--- src/rtl/spi_command_framer_pkg.sv ---
// Shared types and constants for the SPI command framer and its neighbours.
package spi_command_framer_pkg;

    // Framer states; the encoding is left to the synthesis tool.
    typedef enum logic [2:0] {
        IDLE,
        CMD,
        LEN_HI,
        LEN_LO,
        PAYLOAD,
        DRAIN
    } framer_state_t;

    // Command codes understood by the downstream store write controller.
    // The framer never decodes these; it forwards the command byte untouched.
    localparam logic [7:0] COMMAND_NOP           = 8'h00;
    localparam logic [7:0] COMMAND_WRITE_SPRITE  = 8'h01;
    localparam logic [7:0] COMMAND_WRITE_PALETTE = 8'h02;
    localparam logic [7:0] COMMAND_CLEAR         = 8'h03;

    // States in which a frame header or payload is still outstanding.
    function automatic logic state_is_busy(input framer_state_t s);
        return (s == LEN_HI) || (s == LEN_LO) || (s == PAYLOAD);
    endfunction

endpackage

--- src/rtl/spi_command_framer.sv ---
// Frames the synchronised SPI byte stream into command / length / payload
// fields. One frame per chip-select assertion: command byte, 16-bit
// big-endian payload length, then payload bytes. Truncated, oversize and
// overrun frames raise a one-cycle frame_error.
module spi_command_framer
    import spi_command_framer_pkg::*;
#(
    parameter logic [15:0] MAX_PAYLOAD = 16'hFFFF
) (
    input  logic        clock,
    input  logic        reset,
    input  logic        cs_active,
    input  logic [7:0]  rx_byte,
    input  logic        rx_valid,
    output logic [7:0]  command,
    output logic [7:0]  data,
    output logic [15:0] data_index,
    output logic        data_read,
    output logic        frame_done,
    output logic        frame_error,
    output logic        busy
);

    framer_state_t state, state_n;
    logic [15:0]   len_q, len_n;
    logic [15:0]   count_q, count_n;
    logic [7:0]    command_n, data_n;
    logic [15:0]   data_index_n;
    logic          data_read_n, frame_done_n, frame_error_n, busy_n;
    // Set once a frame has already reported an error (or when the framer
    // comes out of reset mid-transaction) so DRAIN stays silent.
    logic          drain_err_q, drain_err_n;
    logic [15:0]   header_len;

    // Full payload length as it becomes known on the low length byte.
    assign header_len = {len_q[15:8], rx_byte};

    // Next-state, field capture and strobe generation.
    always_comb begin
        // NOTE: every signal written here gets a default first, so no path
        // leaves one unassigned and no latch is inferred.
        state_n       = state;
        len_n         = len_q;
        count_n       = count_q;
        command_n     = command;
        data_n        = data;
        data_index_n  = data_index;
        data_read_n   = 1'b0;
        frame_done_n  = 1'b0;
        frame_error_n = 1'b0;
        drain_err_n   = drain_err_q;

        case (state)
            IDLE: begin
                if (cs_active) begin
                    state_n = CMD;
                end
            end

            CMD: begin
                if (rx_valid) begin
                    command_n = rx_byte;
                    if (cs_active) begin
                        state_n = LEN_HI;
                    end else begin
                        // Command arrived with the chip-select fall: header incomplete.
                        frame_error_n = 1'b1;
                        state_n       = IDLE;
                    end
                end else if (!cs_active) begin
                    state_n = IDLE;
                end
            end

            LEN_HI: begin
                if (rx_valid) begin
                    len_n[15:8] = rx_byte;
                end
                if (!cs_active) begin
                    frame_error_n = 1'b1;
                    state_n       = IDLE;
                end else if (rx_valid) begin
                    state_n = LEN_LO;
                end
            end

            LEN_LO: begin
                if (rx_valid) begin
                    len_n   = header_len;
                    count_n = 16'd0;
                    if (header_len == 16'd0) begin
                        frame_done_n = 1'b1;
                        state_n      = cs_active ? DRAIN : IDLE;
                    end else if (header_len > MAX_PAYLOAD) begin
                        frame_error_n = 1'b1;
                        drain_err_n   = 1'b1;
                        state_n       = cs_active ? DRAIN : IDLE;
                    end else if (cs_active) begin
                        state_n = PAYLOAD;
                    end else begin
                        frame_error_n = 1'b1;
                        state_n       = IDLE;
                    end
                end else if (!cs_active) begin
                    frame_error_n = 1'b1;
                    state_n       = IDLE;
                end
            end

            PAYLOAD: begin
                if (rx_valid) begin
                    data_n       = rx_byte;
                    data_index_n = count_q;
                    data_read_n  = 1'b1;
                    count_n      = count_q + 16'd1;
                    if (count_q == len_q - 16'd1) begin
                        // Final byte: the frame completes even if chip-select falls now.
                        frame_done_n = 1'b1;
                        state_n      = cs_active ? DRAIN : IDLE;
                    end else if (!cs_active) begin
                        frame_error_n = 1'b1;
                        state_n       = IDLE;
                    end
                end else if (!cs_active) begin
                    frame_error_n = 1'b1;
                    state_n       = IDLE;
                end
            end

            DRAIN: begin
                if (rx_valid && !drain_err_q) begin
                    // First overrun byte of the frame is reported; later ones are dropped.
                    frame_error_n = 1'b1;
                    drain_err_n   = 1'b1;
                end
                if (!cs_active) begin
                    state_n = IDLE;
                end
            end

            default: begin
                state_n = DRAIN;
            end
        endcase

        // Each new frame starts with a clean overrun flag.
        if (state_n == IDLE) begin
            drain_err_n = 1'b0;
        end

        busy_n = state_is_busy(state_n);
    end

    // State, counters and all registered outputs.
    always_ff @(posedge clock or posedge reset) begin
        if (reset) begin
            // Resetting into DRAIN with the overrun flag already set means a
            // reset mid-transaction stays silent until chip-select goes low.
            state       <= DRAIN;
            drain_err_q <= 1'b1;
            len_q       <= 16'd0;
            count_q     <= 16'd0;
            command     <= 8'd0;
            data        <= 8'd0;
            data_index  <= 16'd0;
            data_read   <= 1'b0;
            frame_done  <= 1'b0;
            frame_error <= 1'b0;
            busy        <= 1'b0;
        end else begin
            // NOTE: non-blocking assignments so every register samples the
            // same pre-edge values computed by the combinational block.
            state       <= state_n;
            drain_err_q <= drain_err_n;
            len_q       <= len_n;
            count_q     <= count_n;
            command     <= command_n;
            data        <= data_n;
            data_index  <= data_index_n;
            data_read   <= data_read_n;
            frame_done  <= frame_done_n;
            frame_error <= frame_error_n;
            busy        <= busy_n;
        end
    end

endmodule

--- config.mk ---
export PLATFORM = asap7
export DESIGN_NAME = spi_command_framer
export DESIGN_NICKNAME = d
export VERILOG_FILES = /design/src/rtl/spi_command_framer_pkg.sv /design/src/rtl/spi_command_framer.sv
export SDC_FILE = /design/constraint.sdc
export NUM_CORES = 1
export LEC_CHECK = 0
export ABC_AREA = 1
export BUFFER_PORTS_ARGS = -buffer_cell BUFx2_ASAP7_75t_R
export CORE_ASPECT_RATIO = 2
export CORE_MARGIN = 2
export CORE_UTILIZATION = 34
export CORNER = BC
export CTS_BUF_LIST = BUFx8_ASAP7_75t_R
export CTS_CLUSTER_SIZE = 28
export DETAILED_ROUTE_END_ITERATION = 8
export MAX_ROUTING_LAYER = M5
export SYNTH_ARGS = -nofsm -noshare
export SYNTH_HDL_FRONTEND = slang
export SYNTH_SLANG_ARGS = --single-unit
--- constraint.sdc ---
# times in ps, capacitances in fF
create_clock -name clock -period 450 [get_ports clock]
set_input_delay 0 -clock clock [delete_from_list [all_inputs] [get_ports clock]]
set_output_delay 0 -clock clock [all_outputs]
set_load 5 [all_outputs]
==> flow_summary.ini, run 1 <==
[worst_setup_path]
crit_family = simple AND/OR/NAND/NOR gates
cp.required_ps = 478
crit_type = reg2reg
slowest_delay_ps = 52
crit_fanout = 20
critical_path_arrival_ps = 343
cp_num_buf_inv = 4
end_kind = flip-flop
cp-start-kind = flip-flop
crit_slowest_cell = DFFASRHQNx1
ff2ff_setup_slack_ps = 135
cp_cell_sequence = INVx2 > NOR2x1 > AND3x1 > BUFx3 > INVx1 > NAND2x2 > INVx1 > OR4x1 > AND2x2 > NOR2x1

[route]
drt_iter0_drc = 51
route.detailed.drc = 0
routedWlPerCell_um = 1.76
wirelength_um = 1400
drtAntennaViolNets = 0
vias = 4340
firstDrtPassIters = 4
drt-vias-per-instance = 5.46

[floorplan]
pin_count = 48
start_util_pct = 34.8
core_area_um2 = 190
die_h_um = 23.7
dieArea_um2 = 329
die_w_um = 13.9
rows = 72

[clock_network]
cts_tree = done
cts_made_buffers = 9
htree_levels = 3
cts_sinks = 72
cts_resized = 0
clk_pin_slew_worst_paths_ps = 13
clock_latency_ps = 43
clock_path_buffers = 2
cts_root_buffer = BUFx8

[place]
io_buffers = 47
hpwlAfterDp_um = 1120
place.gp.congestion = 0.647
dpl.cell_count = 748

[global_routing]
grt_max_degree = 39
grt_pass1_vias = 4327
grt_overflow = 0
grt_pass1_wl_um = 2230
grt_usage_pct = 7.05

[synth]
synth.cell_area_um2 = 66.1
synth_top_area_share_pct = 41.3
synth_ff_type = DFFASRHQNx1
synthDistinctLibCells = 32
synth_warnings = 1
syn_area_per_cell_um2 = 0.130
synth_area_leaders = DFFASRHQNx1, NOR2x1, AO21x1
synth.largest_area_cell = DFFASRHQNx1
async_flop_share_pct = 100
ys_seq_area_share_pct = 41.3
yosys_register_bits = 72
synth_cells = 507

[timing]
setup_violations = 0
rsz0062_at_grt = no
setup_tns_ps = 0
whs_ps = -1.41
max_freq_mhz = 3170
slew-limit-headroom_pct = 52.5
slew_viol_final = 0
tightest_slew_ps = 152
final_hold_viol_count = 1
fin_crit_sh_pct = 70.0
skew_ps = 3.14
layout_min_cycle_time_ps = 315

[finish]
syn_to_final_growth_pct = 20.5
final_nets = 658
final_cell_mix = INVx1, NOR2x1, BUFx2, DFFASRHQNx1, TIEHIx1
fillers = 994
final_common_cell = INVx1
final_cells = 795
drive_gt1_share_pct = 23.2
antenna_cells = 0

[status]
outcome = complete, but fails checks
violations = negative hold slack

[job]
cap_violations = 0

[power]
peakVddDrop_v = 0.00340
p_per_area_mw_per_mm2 = 17200
leakagePower_nw = 37.1

[min_path]
hold_class = in2async
worst min-delay path, cell delays in order:
cell   delay, ps
BUFx2         10
BUFx2         12
BUFx2         13
INVx2         34
synth_stat cells (4+ instances only):
cell and count:
DFFASRHQNx1 72, NAND2x2 4, XOR2x1 4, OA21x2 13, NOR2x1 86, NAND2x1 46, AOI21x1 12, NAND3x1 11
INVx1 94, XNOR2x2 7, AO21x1 51, OR4x1 5, XOR2x2 15, NOR3x1 4, BUFx2 22, AND2x2 7
AND3x1 14, OAI21x1 22
state kept, by name, summed over array words and instances, names as in the netlist:
name and cells:
state 3, count_q 16, data 8, busy 1, data_index 16, drain_err_q 1
frame_error 1, command 8, frame_done 1, len_q 16, data_read 1
layer usage:
layer | vias up | GRT usage [%] | routed length [um]
M2 | 2408 | 9.36 | 456
M6 | 0 | - | 0
M3 | 133 | 12.9 | 816
M7 | - | - | 0
M1 | 1765 | - | -
M5 | 0 | 1.96 | 46
M4 | 34 | 1.80 | 77
path summary, 6_finish.rpt:
| path | start | endpoint | cells after the start |
|---|---|---|---|
| max in group asynchronous | reset | frame_error | 5 |
| worst min-delay path | reset | data[7] | 4 |
| worst min register to register | count_q[0] | count_q[0] | 1 |
| worst max register to register | state[2] | count_q[13] | 10 |
| min in group clock | rx_byte[0] | command[0] | 4 |
| worst max-delay path | state[2] | count_q[13] | 10 |
timing repair:
| item | CTS | global route |
|---|---|---|
| setup buffers | 0 | 0 |
| hold buffers | 31 | 0 |
| endpoints found under the hold margin | 70 | 0 |
kinds of logic (layout without fill, tap and decap cells):
kind of cell | count (synthesis) | count (layout) | synth area share [%]
buf+inv | 120 | 193 | 9.18
other cells | 1 | 72 | 0.0662
xor+xnor | 26 | 26 | 6.40
flops | 72 | 72 | 41.3
compound gates | 103 | 103 | 15.9
simple gates | 185 | 185 | 27.2
final cells by class:
class	count	area, um2	share of cell area (%)
clock buffers	9	1.57	1.98
clock inverters	7	0.569	0.714
repair buffers	81	5.95	7.47
multi-input cells	314	32.7	41.0
well taps	144	4.20	5.27
flip-flops and latches	72	27.3	34.3
tie cells	72	3.15	3.95
inverters	96	4.24	5.32
report_power, final:
part / internal, W / switching, W
sequential: 0.000333 / 0.000117
combinational: 0.000323 / 0.000399
clock: 0.0000990 / 0.000101
stage by stage:
step	total power, W	utilization [%]	cell area, um2	worst slack [ps]
after floorplan	0.00107	-	69.2	197
after global placement	0.00116	39.6	75.3	145
after detailed placement	0.00117	39.6	75.3	139
after CTS	0.00138	41.9	79.7	137
after global routing	0.00142	41.9	79.7	122
final	0.00137	41.9	79.7	135
(Power assumes the default switching activity.)
==> run 2, diff against run 1 <==
==> constraint.sdc (replaced) <==
# times in ps, capacitances in fF
create_clock -name clock -period 290 [get_ports clock]
set_input_delay 0 -clock clock [delete_from_list [all_inputs] [get_ports clock]]
set_output_delay 0 -clock clock [all_outputs]
set_load 5 [all_outputs]
==> run 2 against run 1 <==
The flow now finishes without violations. Die area did not move. Setup slack worse by 120 ps. Combinational power is 65% higher. Largest power group unchanged. Global-route usage about the same. Wire length is 2.4% higher.
==> flow_summary.ini, run 2 (same netlist as run 1, synthesis figures left out) <==
[job]
cap_violations = 0

[route]
drt-vias-per-instance = 5.51
route.detailed.drc = 0
wirelength_um = 1430
firstDrtPassIters = 4
drtAntennaViolNets = 0
routedWlPerCell_um = 1.76
vias = 4465
drt_iter0_drc = 89

[min_path]
hold_class = in2reg

[clock_network]
htree_levels = 3
clk_pin_slew_worst_paths_ps = 13
cts_resized = 0
post-cts-setup-buffers = 0
clock_path_buffers = 2
cts_root_buffer = BUFx8
cts_hold_buf = 36
cts_tree = done
cts_made_buffers = 9
clock_latency_ps = 42
cts_sinks = 72

[timing]
whs_ps = 3.01
rsz0062_at_grt = no
max_freq_mhz = 3700
slew_viol_final = 0
tightest_slew_ps = 130
layout_min_cycle_time_ps = 270
fin_crit_sh_pct = 93.2
layout_setup_ws_ps = 19.7
skew_ps = 2.83
setup_tns_ps = 0
slew-limit-headroom_pct = 59.3
final_hold_viol_count = 0
setup_violations = 0

[status]
outcome = completed

[worst_setup_path]
ff2ff_setup_slack_ps = 20
crit_fanout = 10
critical_path_arrival_ps = 298
end_kind = flip-flop
r2r-start = len_q[3]
slowest_delay_ps = 56
crit_end = busy
cp-start-kind = flip-flop
cp_cell_sequence = NAND2x1 > NOR2x2 > NAND2x2 > NOR2x1 > XOR2x2 > NAND3x1 > NOR2x1 > NAND2x1 > NOR2x1 > AOI21x1 > NAND2x1 > AOI21x1
worstSetupPathDepth = 12
rr_endpoint = busy
ff2ff_path_depth = 12
crit_slowest_cell = DFFASRHQNx1
crit_type = reg2reg
cp_num_buf_inv = 0
timing.critical_path.from = len_q[3]
cp.required_ps = 318
crit_family = simple AND/OR/NAND/NOR gates

[floorplan]
die_w_um = 13.9
core_area_um2 = 190
rows = 72
start_util_pct = 34.8
dieArea_um2 = 329
die_h_um = 23.7
pin_count = 48

[power]
p_per_area_mw_per_mm2 = 26900
peakVddDrop_v = 0.00494
leakagePower_nw = 38.6

[finish]
drive_gt1_share_pct = 24.9
syn_to_final_growth_pct = 22.8
fillers = 995
regArea_um2 = 27.3
final_cell_mix = INVx1, NOR2x1, BUFx2, DFFASRHQNx1, TIEHIx1
final_common_cell = INVx1
multi_input_area_um2 = 32.7
final_nets = 673
top_regs = count_q (16), data_index (16), len_q (16)
antenna_cells = 0

[global_routing]
grt_usage_pct = 7.04
grt_pass1_wl_um = 2220
grt_overflow = 0
grt_pass1_vias = 4282
grt_max_degree = 49

[place]
place.gp.congestion = 0.646
hpwlAfterDp_um = 1150
pre_cts_ws_ps = 24.7
io_buffers = 47
-- run 2: area by class of cell --
type | instances | area share [%]
Tap cell | 144 | 5.17
Sequential cell | 72 | 33.6
Clock buffer | 10 | 2.16
Multi-Input combinational cell | 314 | 40.3
Clock inverter | 6 | 0.629
Timing Repair Buffer | 96 | 9.00
Inverter | 96 | 5.23
Tie cell | 72 | 3.88
-- run 2: stage by stage --
step	utilization [%]	cell area, um2	power (W)	std cells
after floorplan	-	69.2	0.00167	578
after global placement	40.1	76.3	0.00184	758
after detailed placement	40.1	76.3	0.00185	758
after CTS	42.7	81.2	0.00220	810
after global routing	42.7	81.2	0.00227	810
final	42.7	81.2	0.00219	810
-- run 2: worst min-delay path, cell delays in order --
cell and delay [ps]:
BUFx2 10, BUFx2 13, BUFx2 13, AO32x1 19
-- run 2: worst min-delay path by stage --
stage / startpoint / endpoint / slack [ps] / cells past startpoint
floorplan: rx_byte[0] / command[0] / 3 / 1
global placement: rx_byte[5] / command[5] / 20 / 2
detailed placement: rx_byte[5] / command[5] / 20 / 2
CTS: rx_byte[6] / len_q[6] / 0.7 / 4
global route: rx_byte[6] / len_q[6] / 2 / 4
finish: cs_active / state[1] / 3 / 4
-- run 2: metal layers --
metal | track usage, % | vias up | wire [um]
M7 | - | - | 0
M6 | - | 0 | 0
M5 | 1.64 | 0 | 39
M4 | 1.73 | 31 | 82
M3 | 13.4 | 139 | 859
M2 | 9.03 | 2501 | 447
M1 | - | 1794 | -
-- run 2: power breakdown --
part           total [W]  leakage (nW)  switching (W)  internal (W)
registers       0.000673          7.89       0.000157      0.000516
logic            0.00119          28.8       0.000662      0.000532
clock network   0.000319          1.90       0.000152      0.000168
total            0.00219          38.6       0.000970       0.00122
==> run 3, diff against run 2 <==
--- a/config.mk
+++ b/config.mk
@@ -6,7 +6,7 @@
 export NUM_CORES = 1
 export LEC_CHECK = 0
 export ABC_AREA = 1
-export BUFFER_PORTS_ARGS = -buffer_cell BUFx2_ASAP7_75t_R
+export BUFFER_PORTS_ARGS = -buffer_cell BUFx4_ASAP7_75t_R
 export CORE_ASPECT_RATIO = 2
 export CORE_MARGIN = 2
 export CORE_UTILIZATION = 34
==> run 3 against run 2 <==
Wire length grew 0.49%. Flip-flop and latch count is the same. Setup slack gained 2.0 ps. Sequential power hardly changed.
==> flow_summary.ini, run 3 (same netlist as run 1, synthesis figures left out) <==
[place]
hpwlAfterDp_um = 1160
pre_cts_ws_ps = 25.0
place.gp.congestion = 0.648
io_buffers = 47
post_dp_cell_area_um2 = 77.7

[clock_network]
clock_path_buffers = 2
cts_tree = done
cts_made_buffers = 9
htree_levels = 3
clk_pin_slew_worst_paths_ps = 13
cts_sinks = 72
cts_root_buffer = BUFx8
clock_latency_ps = 41
post-cts-setup-buffers = 0

[timing]
setup_violations = 0
final_hold_viol_count = 0
setup_tns_ps = 0
layout_min_cycle_time_ps = 268
tightest_slew_ps = 111
max_freq_mhz = 3730
skew_ps = 2.60
fin_crit_sh_pct = 92.5
layout_setup_ws_ps = 21.7
slew-limit-headroom_pct = 65.2
slew_viol_final = 0
rsz0062_at_grt = no

[power]
leakagePower_nw = 39.3
p_per_area_mw_per_mm2 = 26800
peakVddDrop_v = 0.00587

[finish]
final_nets = 659
drive_gt1_share_pct = 23.2
top_regs = count_q (16), data_index (16), len_q (16)
final_cell_mix = INVx1, NOR2x1, DFFASRHQNx1, TIEHIx1, AO21x1
syn_to_final_growth_pct = 23.1
fin_area_um2 = 81.4
final_common_cell = INVx1
antenna_cells = 0
postLayoutCoreUtil_pct = 42.8

[floorplan]
die_h_um = 23.7
pin_count = 48
die_w_um = 13.9
rows = 72
dieArea_um2 = 329
start_util_pct = 34.8
core_area_um2 = 190

[worst_setup_path]
critical_path_arrival_ps = 295
cp-start-kind = flip-flop
end_kind = flip-flop
cp.required_ps = 317
crit_fanout = 10
crit_type = reg2reg

[route]
vias = 4397
wirelength_um = 1440
firstDrtPassIters = 3
drt-vias-per-instance = 5.52
drtAntennaViolNets = 0
wl_m4_um = 75
wl_m3_um = 858
wl_m2_um = 456
drt_iter0_drc = 52
route.detailed.drc = 0
routedWlPerCell_um = 1.80

[job]
cap_violations = 0

[status]
outcome = completed

[global_routing]
grt_max_degree = 49
grt_usage_pct = 7.12
grt_pass1_wl_um = 2250
grt_pass1_vias = 4378
grt_overflow = 0

[min_path]
hold_class = in2async
-- run 3: per-stage QoR --
step / hold WS, ps / cells / total power [W]
after detailed placement: 23.4 / 759 / 0.00189
after CTS: 0.228 / 796 / 0.00220
after global routing: 2.36 / 796 / 0.00226
final: 2.76 / 796 / 0.00218
after global placement: 23.3 / 759 / 0.00188
after floorplan: 2.92 / 578 / 0.00167
-- run 3: worst paths after layout --
check                           startpoint          end  slack (ps)  cells past startpoint
worst max-delay path              len_q[3]  frame_error          22                     11
worst min-delay path                 reset    len_q[15]           3                      4
worst max register to register    len_q[3]  frame_error          22                     11
worst min register to register  count_q[0]   count_q[0]          43                      1
max in group asynchronous            reset   count_q[1]         218                      5
min in group clock              rx_byte[5]   command[5]           4                      4
-- run 3: worst max-delay path: stages, from the launching register on --
cell and delay, ps:
DFFASRHQNx1 55, NAND2x1 27, NOR2x2 33, NAND2x1 25
OAI21x1 10, NAND2x1 15, XOR2x1 20, NOR3x1 14
NAND2x1 15, AND2x2 19, OAI21x1 8, NAND2x1 9
-- run 3: where the power goes --
group	switching, W	leakage, nW	internal (W)
combinational	0.000656	29.7	0.000552
clock	0.000151	1.78	0.000153
sequential	0.000154	7.89	0.000516
-- run 3: what timing repair did --
item	CTS	global route
setup endpoints to repair	0	0
hold buffers	21	0
resized for setup	0	0
hold endpoints to repair	60	0
-- run 3: area by class of cell --
class / instances / area (um2)
fillers: 1005 / 109
multi-input cells: 314 / 32.7
flip-flops and latches: 72 / 27.3
repair buffers: 82 / 7.67
inverters: 96 / 4.24
well taps: 144 / 4.20
tie cells: 72 / 3.15
clock buffers: 9 / 1.57
clock inverters: 7 / 0.569
-- run 3: metal layers --
metal	part of all wire [%]	GRT usage (%)
M7	0	-
M3	60	13.5
M2	32	9.19
M5	3.2	1.87
M6	0	-
M4	5.2	1.58
